## src/rtl/tmp_pkg.sv

```systemverilog
// Shared definitions for the temperature bitstream decimator.
//   tmp_state_e     : decimator FSM state encoding (IDLE, SETTLE, ACCUM)
//   TMP_LOG2_N      : default log2 of decisions per conversion window
//   TMP_N_DISCARD   : default number of decisions discarded before a window
//   TMP_SYNC_STAGES : default synchroniser depth on the toggle inputs
package tmp_pkg;

  typedef enum logic [1:0] {
    IDLE   = 2'd0,
    SETTLE = 2'd1,
    ACCUM  = 2'd2
  } tmp_state_e;

  localparam int TMP_LOG2_N      = 6;
  localparam int TMP_N_DISCARD   = 4;
  localparam int TMP_SYNC_STAGES = 2;

endpackage

```

## src/rtl/tmp_tgl_det.sv

```systemverilog
// Toggle-to-pulse converter for one charge-pump decision input.
// The asynchronous toggle level passes a SYNC_STAGES-deep synchroniser, is
// compared with its own one-cycle-delayed copy, and the difference is
// registered, so a level change shows up as a one-cycle evt pulse
// SYNC_STAGES+1 cycles after the input edge.
//   clk     : system clock
//   reset_n : synchronous active-low reset
//   tgl_in  : asynchronous toggle input (each level change = one decision)
//   evt     : one-cycle pulse per detected level change
module tmp_tgl_det #(
  parameter int SYNC_STAGES = 2
) (
  input  logic clk,
  input  logic reset_n,
  input  logic tgl_in,
  output logic evt
);

  logic [SYNC_STAGES-1:0] sync_q, sync_d;
  logic                   prev_q, prev_d;
  logic                   evt_q, evt_d;

  always_comb begin
    sync_d = {sync_q[SYNC_STAGES-2:0], tgl_in};
    prev_d = sync_q[SYNC_STAGES-1];
    evt_d  = sync_q[SYNC_STAGES-1] ^ prev_q;
  end

  // Reset loads the present input level everywhere so that a toggle input
  // sitting high through reset does not produce a phantom decision.
  always_ff @(posedge clk) begin
    if (!reset_n) begin
      sync_q <= {SYNC_STAGES{tgl_in}};
      prev_q <= tgl_in;
      evt_q  <= 1'b0;
    end else begin
      sync_q <= sync_d;
      prev_q <= prev_d;
      evt_q  <= evt_d;
    end
  end

  assign evt = evt_q;

endmodule

```

## src/rtl/tmp_bitstream_decimator.sv

```systemverilog
// sinc1 decimator for the temperature-sensor charge-pump decision stream.
// Each src/snk toggle is one decision; over a window of 2^LOG2_N decisions
// the number of source decisions is counted and presented as a code.
//   clk, reset_n : clock and synchronous active-low reset
//   enable       : conversion enable; low aborts to IDLE
//   setup_bias   : controller bias-setup phase; decisions ignored while high
//   src_tgl      : source-decision toggle input
//   snk_tgl      : sink-decision toggle input
//   clr_flags    : one-cycle clear of overrun/collision
//   code         : src decisions in the last completed window (0..N)
//   code_valid   : code holds an unconsumed result
//   code_ready   : consumer ready
//   busy         : FSM not in IDLE
//   overrun      : sticky, a window result was dropped
//   collision    : sticky, src and snk decisions seen in the same cycle
//
// Handshake: code is transferred on every rising clock edge where
// code_valid && code_ready; code_valid then falls unless a new window
// completes on that same edge, in which case the new result replaces it
// and code_valid stays high. code never changes while code_valid is high
// and no transfer happens.
module tmp_bitstream_decimator
  import tmp_pkg::*;
#(
  parameter int LOG2_N      = TMP_LOG2_N,
  parameter int N_DISCARD   = TMP_N_DISCARD,
  parameter int SYNC_STAGES = TMP_SYNC_STAGES
) (
  input  logic              clk,
  input  logic              reset_n,
  input  logic              enable,
  input  logic              setup_bias,
  input  logic              src_tgl,
  input  logic              snk_tgl,
  input  logic              clr_flags,
  output logic [LOG2_N:0]   code,
  output logic              code_valid,
  input  logic              code_ready,
  output logic              busy,
  output logic              overrun,
  output logic              collision
);

  localparam int              CW       = LOG2_N + 1;
  localparam logic [CW-1:0]   N_VAL    = CW'(1 << LOG2_N);
  localparam logic [3:0]      DISC_VAL = 4'(N_DISCARD);

  tmp_state_e    state_q, state_d;
  logic [3:0]    disc_cnt_q, disc_cnt_d;
  logic [CW-1:0] tot_cnt_q, tot_cnt_d;
  logic [CW-1:0] src_cnt_q, src_cnt_d;
  logic [CW-1:0] code_q, code_d;
  logic          code_valid_q, code_valid_d;
  logic          overrun_q, overrun_d;
  logic          collision_q, collision_d;

  logic          src_evt, snk_evt;
  logic          count_evt;
  logic          window_done;
  logic [CW-1:0] result;
  logic          handshake;
  logic          overrun_set;
  logic          collision_set;

  tmp_tgl_det #(.SYNC_STAGES(SYNC_STAGES)) u_src_det (
    .clk     (clk),
    .reset_n (reset_n),
    .tgl_in  (src_tgl),
    .evt     (src_evt)
  );

  tmp_tgl_det #(.SYNC_STAGES(SYNC_STAGES)) u_snk_det (
    .clk     (clk),
    .reset_n (reset_n),
    .tgl_in  (snk_tgl),
    .evt     (snk_evt)
  );

  // FSM and window counters. A decision counts only when exactly one of the
  // two pulses is present; simultaneous pulses are ambiguous and dropped.
  always_comb begin
    state_d     = state_q;
    disc_cnt_d  = disc_cnt_q;
    tot_cnt_d   = tot_cnt_q;
    src_cnt_d   = src_cnt_q;
    window_done = 1'b0;
    result      = '0;
    count_evt   = (src_evt ^ snk_evt) & ~setup_bias;

    case (state_q)
      IDLE: begin
        if (enable) begin
          state_d    = SETTLE;
          disc_cnt_d = '0;
        end
      end

      SETTLE: begin
        if (!enable) begin
          state_d    = IDLE;
          disc_cnt_d = '0;
        end else if (setup_bias) begin
          disc_cnt_d = '0;
        end else if (N_DISCARD == 0) begin
          state_d   = ACCUM;
          tot_cnt_d = '0;
          src_cnt_d = '0;
        end else if (count_evt) begin
          if (disc_cnt_q + 4'd1 == DISC_VAL) begin
            state_d    = ACCUM;
            disc_cnt_d = '0;
            tot_cnt_d  = '0;
            src_cnt_d  = '0;
          end else begin
            disc_cnt_d = disc_cnt_q + 4'd1;
          end
        end
      end

      ACCUM: begin
        if (!enable) begin
          state_d   = IDLE;
          tot_cnt_d = '0;
          src_cnt_d = '0;
        end else if (setup_bias) begin
          state_d    = SETTLE;
          disc_cnt_d = '0;
          tot_cnt_d  = '0;
          src_cnt_d  = '0;
        end else if (count_evt) begin
          if (tot_cnt_q + CW'(1) == N_VAL) begin
            // Last decision of the window: fold it into the result and
            // start the next window on the following cycle with no gap.
            window_done = 1'b1;
            result      = src_cnt_q + CW'(src_evt);
            tot_cnt_d   = '0;
            src_cnt_d   = '0;
          end else begin
            tot_cnt_d = tot_cnt_q + CW'(1);
            src_cnt_d = src_cnt_q + CW'(src_evt);
          end
        end
      end

      default: begin
        state_d    = IDLE;
        disc_cnt_d = '0;
        tot_cnt_d  = '0;
        src_cnt_d  = '0;
      end
    endcase
  end

  // Output register and sticky flags. A transfer on the completion edge
  // frees the slot, so the new result is accepted rather than dropped.
  always_comb begin
    handshake     = code_valid_q & code_ready;
    code_d        = code_q;
    code_valid_d  = code_valid_q;
    overrun_set   = 1'b0;
    collision_set = src_evt & snk_evt;

    if (window_done) begin
      if (!code_valid_q || handshake) begin
        code_d       = result;
        code_valid_d = 1'b1;
      end else begin
        overrun_set = 1'b1;
      end
    end else if (handshake) begin
      code_valid_d = 1'b0;
    end

    // Setting wins over a simultaneous clear.
    overrun_d   = (overrun_q & ~clr_flags) | overrun_set;
    collision_d = (collision_q & ~clr_flags) | collision_set;
  end

  always_ff @(posedge clk) begin
    if (!reset_n) begin
      state_q      <= IDLE;
      disc_cnt_q   <= '0;
      tot_cnt_q    <= '0;
      src_cnt_q    <= '0;
      code_q       <= '0;
      code_valid_q <= 1'b0;
      overrun_q    <= 1'b0;
      collision_q  <= 1'b0;
    end else begin
      state_q      <= state_d;
      disc_cnt_q   <= disc_cnt_d;
      tot_cnt_q    <= tot_cnt_d;
      src_cnt_q    <= src_cnt_d;
      code_q       <= code_d;
      code_valid_q <= code_valid_d;
      overrun_q    <= overrun_d;
      collision_q  <= collision_d;
    end
  end

  assign code       = code_q;
  assign code_valid = code_valid_q;
  assign busy       = (state_q != IDLE);
  assign overrun    = overrun_q;
  assign collision  = collision_q;

endmodule

```

## config.mk

```make
export PLATFORM = asap7
export DESIGN_NAME = tmp_bitstream_decimator
export DESIGN_NICKNAME = d
export VERILOG_FILES = /design/src/rtl/tmp_pkg.sv /design/src/rtl/tmp_tgl_det.sv /design/src/rtl/tmp_bitstream_decimator.sv
export SDC_FILE = /design/constraint.sdc
export NUM_CORES = 1
export LEC_CHECK = 0
export ABC_AREA = 0
export BUFFER_PORTS_ARGS = -buffer_cell BUFx4_ASAP7_75t_R
export CORE_UTILIZATION = 30
export CORNER = BC
export CTS_BUF_LIST = BUFx8_ASAP7_75t_R
export CTS_CLUSTER_SIZE = 8
export DETAILED_ROUTE_END_ITERATION = 8
export PLACE_DENSITY = 0.51
export RECOVER_POWER = 25
export SLEW_MARGIN = 20
export SYNTH_ARGS = -nofsm -noshare
export SYNTH_HDL_FRONTEND = slang
export SYNTH_SLANG_ARGS = --single-unit
```

## constraint.sdc

```tcl
# times in ps, capacitances in fF
create_clock -name clk -period 490 [get_ports clk]
set_input_delay 98 -clock clk [delete_from_list [all_inputs] [get_ports clk]]
set_output_delay 98 -clock clk [all_outputs]
set_load 2 [all_outputs]
```

-- Yosys cells after proc, flatten, opt, wreduce, memory -nomap -nowiden
Index checks and enable logic that the tools add are counted.
- add/subtract/negate cells: 3
- equal/unequal tests: 18
- mux-type cells: 49
- bitwise operators: 13
- reduce and logical (&&, ||, !) cells: 10
- operators with widths (kind ; count):
    $mux 7 ; 17
    $pmux 7 s3 ; 2
    $mux 4 ; 7
    $mux 2 ; 9
    $ne 2x2->1 const B ; 7
    $mux 1 ; 12
    $ne 3x3->1 const B ; 4
    $pmux 4 s3 ; 1
    $ne 4x4->1 const B ; 2
    $add 7x1->7 ; 1
    $add 7x1->7 const B ; 1
    $eq 7x7->1 const B ; 1
    $pmux 2 s3 ; 1
    $reduce_and 6->1 ; 1
    $and 1x1->1 ; 5
    $reduce_and 5->1 ; 1
    $add 4x1->4 const B ; 1
    $eq 4x3->1 const B ; 1
    $reduce_and 2->1 ; 2
    $reduce_and 4->1 ; 1
    $reduce_bool 2->1 ; 2
    $not 1->1 ; 3
    $xor 1x1->1 ; 3
    $eq 2x1->1 const B ; 1
    other kinds (6) ; 7
- register bits after elaboration: 38
- bits of input ports: 8
- logic and storage cells: 107

-- Logic depth before layout (Yosys ltp)
Gate-level depths: netlist of run 1.
- word-level depth: 9
- mapped depth: 7
- depth with buffers taken out: 5

-- Cells and area by module
A second synthesis of run 1 with hierarchy kept.
- cell total of the unflattened synthesis: 230
- area, all modules: 28.737 um2
- by module, submodules not included (module ; instances ; cells each ; area an instance (um2)):
    tmp_bitstream_decimator ; 1 ; 208 ; 24.771
    tmp_tgl_det ; 2 ; 11 ; 1.983

-- Worst setup path after synthesis of run 1
No wires, ideal clock.
- path kind: input-to-reg
- start: input enable
- end: register code_q[1] (netlist: code[1])
- setup time: 15.1 ps
- arrival: 213.7 ps
- data required time: 474.9 ps
- path slack: 261.2 ps
- stages: 6
- cells stage by stage: NAND2x1 NOR3x1 OA211x2 BUFx3 NOR2x1 OA21x2
- longest elaborated chain between the ends: 3
- RTL lines (item ; RTL line ; source):
    start, declared ; tmp_bitstream_decimator.sv:31 ; input logic enable,
    $mux 1 ; tmp_bitstream_decimator.sv:121 ; if (!enable) begin
    $mux 1 ; tmp_bitstream_decimator.sv:90 ; case (state_q)
    $reduce_and 2->1 (no source line) ; n/a ;
    end signal, assigned ; tmp_bitstream_decimator.sv:194 ; code_q <= code_d;
    end, declared ; tmp_bitstream_decimator.sv:52 ; logic [CW-1:0] code_q, code_d;
Several ways; a longest one is shown, not always the timed one.
A chain may end at the register's enable or synchronous reset.

-- Worst setup path after layout of run 1
Same ends and word-level chain as after synthesis.

==> results of run 1 <==
[cell usage after synthesis (4+ instances only)]
cell,number
AND2x2,14
AND3x1,16
AND4x1,4
AO21x1,11
AO21x2,4
AO22x1,4
AO32x1,8
BUFx2,4
DFFHQNx1,38
INVx1,37
NAND2x1,9
NOR2x1,14
OA21x2,15
OR2x2,7
OR3x1,8
XOR2x2,4
[final cells by class]
class / count / area share, %
clock buffer: 5 / 2.75
clock inverter: 3 / 0.596
inverter: 37 / 5.09
multi-input combinational: 139 / 44.6
sequential: 38 / 34.8
tap: 70 / 6.42
timing repair buffer: 18 / 5.69
[worst max-delay path by stage]
stage,from,end,depth (start not counted)
after CTS,enable,code[1],6
final,enable,code[1],6
after floorplan,enable,code[1],6
after global placement,enable,code[1],6
after global routing,enable,code[1],6
after detailed placement,enable,code[1],6
[sequential cells by signal (all words and copies together), names as in the netlist]
name,count
disc_cnt_q,4
code_valid,1
u_src_det.evt,1
overrun,1
u_snk_det.prev_q,1
src_cnt_q,7
tot_cnt_q,7
state_q,2
collision,1
u_src_det.sync_q,2
code,7
u_snk_det.evt,1
u_snk_det.sync_q,2
u_src_det.prev_q,1
[per-layer routing]
layer	vias to the layer above	wire (um)	share of wire (%)	track usage, %
M3	62	191	43	7.32
M5	0	4	0.91	0.924
M6	0	0	0	0
M4	7	31	7.0	1.84
M7	-	0	0	0
M2	945	213	48	10.3
M1	782	-	-	-
[power groups by stage]
stage,Clock (W),Combinational [W],Sequential (W)
2_1_floorplan,0,0.0000167,0.000126
3_3_place_gp,0,0.0000207,0.000127
3_5_place_dp,0,0.0000207,0.000127
4_1_cts,0.0000937,0.0000208,0.000123
5_1_grt,0.0000965,0.0000216,0.000124
6_report,0.0000918,0.0000205,0.000123
[cells by family (layout without fill, tap and decap cells)]
kind of cell | count (synthesis) | after routing
and+or+nand+nor | 85 | 85
DFF | 38 | 38
buffers and inverters | 45 | 63
xor gates and xnor gates | 6 | 6
AOI/OAI and AO/OA | 48 | 48
[cells in the final DEF (no fill, tap or decap), drive strengths merged]
master	netlist	layout
AND2	16	16
AND3	17	17
AND4	4	4
AND5	3	3
AO21	15	15
AO22	4	4
AO221	1	1
AO32	8	8
BUF	8	23
DFFHQN	38	38
INV	37	40
NAND2	9	9
NOR2	14	14
NOR3	2	2
OA21	15	15
OA211	2	2
OA31	1	1
OAI21	1	1
OAI22	1	1
OR2	7	7
OR3	8	8
OR4	3	3
OR5	2	2
XNOR2	2	2
XOR2	4	4
[worst register-to-register path, delay by kind of cell, from the launching register on]
| kind | cells | stage delay, ps |
|---|---|---|
| flip-flops | 1 | 61 |
| AND/OR/NAND/NOR | 3 | 81 |
| AO/OA/AOI/OAI | 2 | 77 |
[through the flow]
step / cell area [sq um] / power (W) / utilization (%)
3_3_place_gp: 30.8 / 0.000148 / 34.1
5_1_grt: 31.8 / 0.000242 / 35.2
2_1_floorplan: 27.6 / 0.000143 / -
3_5_place_dp: 30.8 / 0.000148 / 34.1
4_1_cts: 31.8 / 0.000238 / 35.2
6_report: 31.8 / 0.000236 / 35.2
==> reports/metrics.yaml, run 1 <==
critical_path:
  crit_chain: "BUFx4, NAND2x1, NOR3x1, OA211x2, AND2x2, OA21x2"
  required_ps: 523
  critPathCaptureType: "register"
  rr_worst_depth: 5
  path_buf_inv: 1
  crit-reg2reg-launch: "state_q[1]"
  reg2reg_to: "code[1]"
  slowest_stage: "OA211x2"
  critPathKind: "input pin to register"
  critPathMaxStageDelay_ps: 59
  regToRegSetupSlack_ps: 268
  arrival_ps: 274
  start_kind: "input pin"
  worstPathMaxFanout: 14
  cp_top_family: "simple AND/OR/NAND/NOR gates"
drt:
  drt_iter0_markers: 55
  num_vias: 1796
  drcViolationCount: 0
  routed_wirelength_um: 441
  routed_via_density: 5.79
  firstDrtPassIters: 3
  wl_per_cell_um: 1.42
  postRouteAntennaNets: 0
floorplan:
  rows: 35
  start_util_pct: 30.5
  dieWidth_um: 11.6
  fp.dieArea_sq_um: 134
  core-area_sq_um: 90.3
  ios: 19
  die_h_um: 11.6
cts:
  cts_buffers: 5
  cts_tree: "done"
  cts_root_buf: "BUFx8"
  clockBufferDepth: 2
  clock_latency_ps: 36
  cts_post_setup_buffers_inserted: 0
  clk_pin_slew_worst_paths_ps: 12
  cts_resized: 0
  cts.sinks: 38
  hold_buffers: 0
  htree_levels: 2
worst_hold_path:
  whs_path_depth: 2
  holdPathEnd: "u_snk_det.sync_q[1]"
  min_from: "u_snk_det.sync_q[0]"
  hp-class: "register to register"
yosys:
  synth_comb_area_leader: "simple AND/OR/NAND/NOR gates"
  synth_area_sq_um: 27.6
  ys_types: 32
  synthXorXnorAreaFrac_pct: 3.54
  synth.yosys.seq_area_share_pct: 40.2
  synthTopCellsByArea: "DFFHQNx1 40%, INVx1 5.9%, OA21x2 5.5%"
  synth-compound-area-share_pct: 19.0
  synth_simple_gate_area_share_pct: 28.9
  syn_avg_cell_area_sq_um: 0.124
  ys_ff_latch: 38
  netlist_instances: 222
  yosys_warnings: 1
  synth-main-ff-cell: "DFFHQNx1"
  synth_nets: 230
  synth_fa_ha_area_share_pct: 0
  synth_area_leader_cell: "DFFHQNx1"
  async_reset_ff_share_pct: 0
  synth_top_area_share_pct: 40.2
cells_and_area:
  multi_input_area_sq_um: 14.2
  antennaDiodeCount: 0
  layout-drive-gt1-share_pct: 32.9
  nFillCells: 448
  stdcell_count: 310
  areaGrowthSynthToFinish_pct: 15.3
  nets: 247
  seqCellArea_sq_um: 11.1
sta:
  finalSetupTns_ps: 0
  grt_setup_unrepaired: "false"
  slew_headroom_pct: 66.5
  fin_ws_ps: 249
  drv_slew: 0
  min_period_over_period_pct: 49.2
  setup_violations: 0
  max_freq_mhz: 4150
  hold_violations: 0
  worst_slew_pin_slew_ps: 107
  skew_ps: 1.72
  hold_slack_ps: 41.8
  fin_crit_ps: 241
power:
  power.switching_w: 0.0000561
  combPwrFrac_pct: 8.7
  clock_power_share_pct: 38.9
  vdd_drop_max_mv: 1.45
  swShare_pct: 23.8
  power_leakage_nw: 19.7
  p_int_w: 0.000180
  cellPowerDensity_nw_per_um2: 7410
  power_frac_seq_pct: 52.4
placement:
  place_congestion: 0.499
  dp_cells: 302
  place_ws_ps: 210
  dp_hpwl_um: 306
  numPortBuffers: 18
global_routing:
  grtUsageTotal_pct: 4.15
  first_global_vias: 1703
  grt_first_pass_wirelength_um: 751
  grt_max_degree: 42
  overflow: 0
job:
  maxCapViolations: 0
outcome:
  status: "completed"
No activity file was read; power rests on OpenSTA's default activity.
==> run 2: changes to the inputs <==
Clock period 490 ps to 235 ps, I/O delays scaled along.
==> reports/metrics.yaml, run 2 (synthesized netlist as in run 1, its figures left out) <==
critical_path:
  start_kind: "register"
  endpoint: "src_cnt_q[0]"
  critPathKind: "register to register"
  regToRegSetupSlack_ps: 35
  crit_start: "u_snk_det.evt"
  critPathCaptureType: "register"
  arrival_ps: 233
  worstPathMaxFanout: 14
  rr_worst_depth: 5
  crit-reg2reg-launch: "u_snk_det.evt"
  required_ps: 268
  reg2reg_to: "src_cnt_q[0]"
global_routing:
  first_global_vias: 1689
  overflow: 0
  grt_first_pass_wirelength_um: 756
  grt_max_degree: 30
  grtUsageTotal_pct: 4.34
power:
  power_leakage_nw: 20.2
  vdd_drop_max_mv: 3.72
  cellPowerDensity_nw_per_um2: 15600
  power.total_w: 0.000504
cells_and_area:
  design_area_sq_um: 32.2
  areaGrowthSynthToFinish_pct: 16.7
  stdcell_count: 314
  antennaDiodeCount: 0
  mostFrequentLayoutCell: "DFFHQNx1"
  layout-drive-gt1-share_pct: 34.0
  nets: 251
  mostFrequentLayoutCells: "38 x DFFHQNx1, 37 x INVx1, 17 x BUFx4"
job:
  maxCapViolations: 0
floorplan:
  dieWidth_um: 11.6
  fp.dieArea_sq_um: 134
  start_util_pct: 30.5
  die_h_um: 11.6
  ios: 19
  rows: 35
  core-area_sq_um: 90.3
cts:
  cts_tree: "done"
  cts_root_buf: "BUFx8"
  clk_pin_slew_worst_paths_ps: 13
  cts_post_setup_buffers_inserted: 0
  hold_buffers: 0
  clockBufferDepth: 2
  htree_levels: 2
  clock_latency_ps: 37
  cts_resized: 0
  cts_buffers: 5
  cts.sinks: 38
placement:
  dp_hpwl_um: 331
  place_ws_ps: 27.4
  numPortBuffers: 18
  place_congestion: 0.509
  dp_cells: 306
  placed_area_sq_um: 31.1
sta:
  fin_ws_ps: 34.9
  setup_violations: 0
  max_freq_mhz: 5000
  slew_headroom_pct: 77.1
  min_period_over_period_pct: 85.2
  worst_slew_pin_slew_ps: 73.1
  grt_setup_unrepaired: "false"
  fin_crit_ps: 200
  hold_violations: 0
  skew_ps: 2.02
  finalSetupTns_ps: 0
  drv_slew: 0
drt:
  dr.max_layer_used: "M5"
  drt_iter0_markers: 25
  routed_wirelength_um: 452
  firstDrtPassIters: 3
  num_vias: 1820
  drcViolationCount: 0
  wl_m2_um: 222
  postRouteAntennaNets: 0
  m3_length_um: 195
  routed_via_density: 5.80
  wl_per_cell_um: 1.44
  dr_wl_m4_um: 25
outcome:
  status: "completed"
worst_hold_path:
  hp-class: "input pin to register"
-- run 2: per-layer routing --
layer / global-route usage [%] / vias to the layer above
M6: 0 / 0
M2: 10.8 / 972
M7: 0 / -
M1: - / 790
M3: 7.41 / 49
M5: 1.32 / 0
M4: 1.87 / 9
-- run 2: worst min-delay path by stage --
stage / from / to / slack, ps / depth (start not counted)
6_report: snk_tgl / u_snk_det.sync_q[0] / 14 / 1
5_1_grt: src_tgl / u_src_det.sync_q[0] / 13 / 1
4_1_cts: src_tgl / u_src_det.sync_q[0] / 14 / 1
3_5_place_dp: u_snk_det.sync_q[0] / u_snk_det.sync_q[1] / 42 / 2
3_3_place_gp: u_snk_det.sync_q[0] / u_snk_det.sync_q[1] / 41 / 2
2_1_floorplan: snk_tgl / u_snk_det.sync_q[0] / 38 / 0
-- run 2: layout make-up --
class                           instances  area (sq um)
Clock buffer                            5         0.875
Clock inverter                          3         0.248
Fill cell                             463          58.1
Inverter                               37          1.62
Multi-Input combinational cell        139          14.2
Sequential cell                        38          11.1
Tap cell                               70          2.04
Timing Repair Buffer                   22          2.14
-- run 2: worst max-delay path, stage by stage (launching register included) --
cell and delay [ps]:
DFFHQNx1 44, XNOR2x1 25, OR5x1 38, AO221x2 40, AO32x1 31, AND2x4 14
-- run 2: report_power, final --
group          switching, W  leakage, nW  internal, W
sequential       0.00000516         6.18     0.000250
clock             0.0000978        0.940     0.000104
combinational     0.0000221         13.1    0.0000241
-- run 2: stage by stage --
stage                     hold slack [ps]  util [%]
after floorplan                      37.8         -
after global placement               40.9      34.4
after detailed placement             41.6      34.4
after CTS                            14.0      35.7
after global routing                 12.9      35.6
final                                14.3      35.6
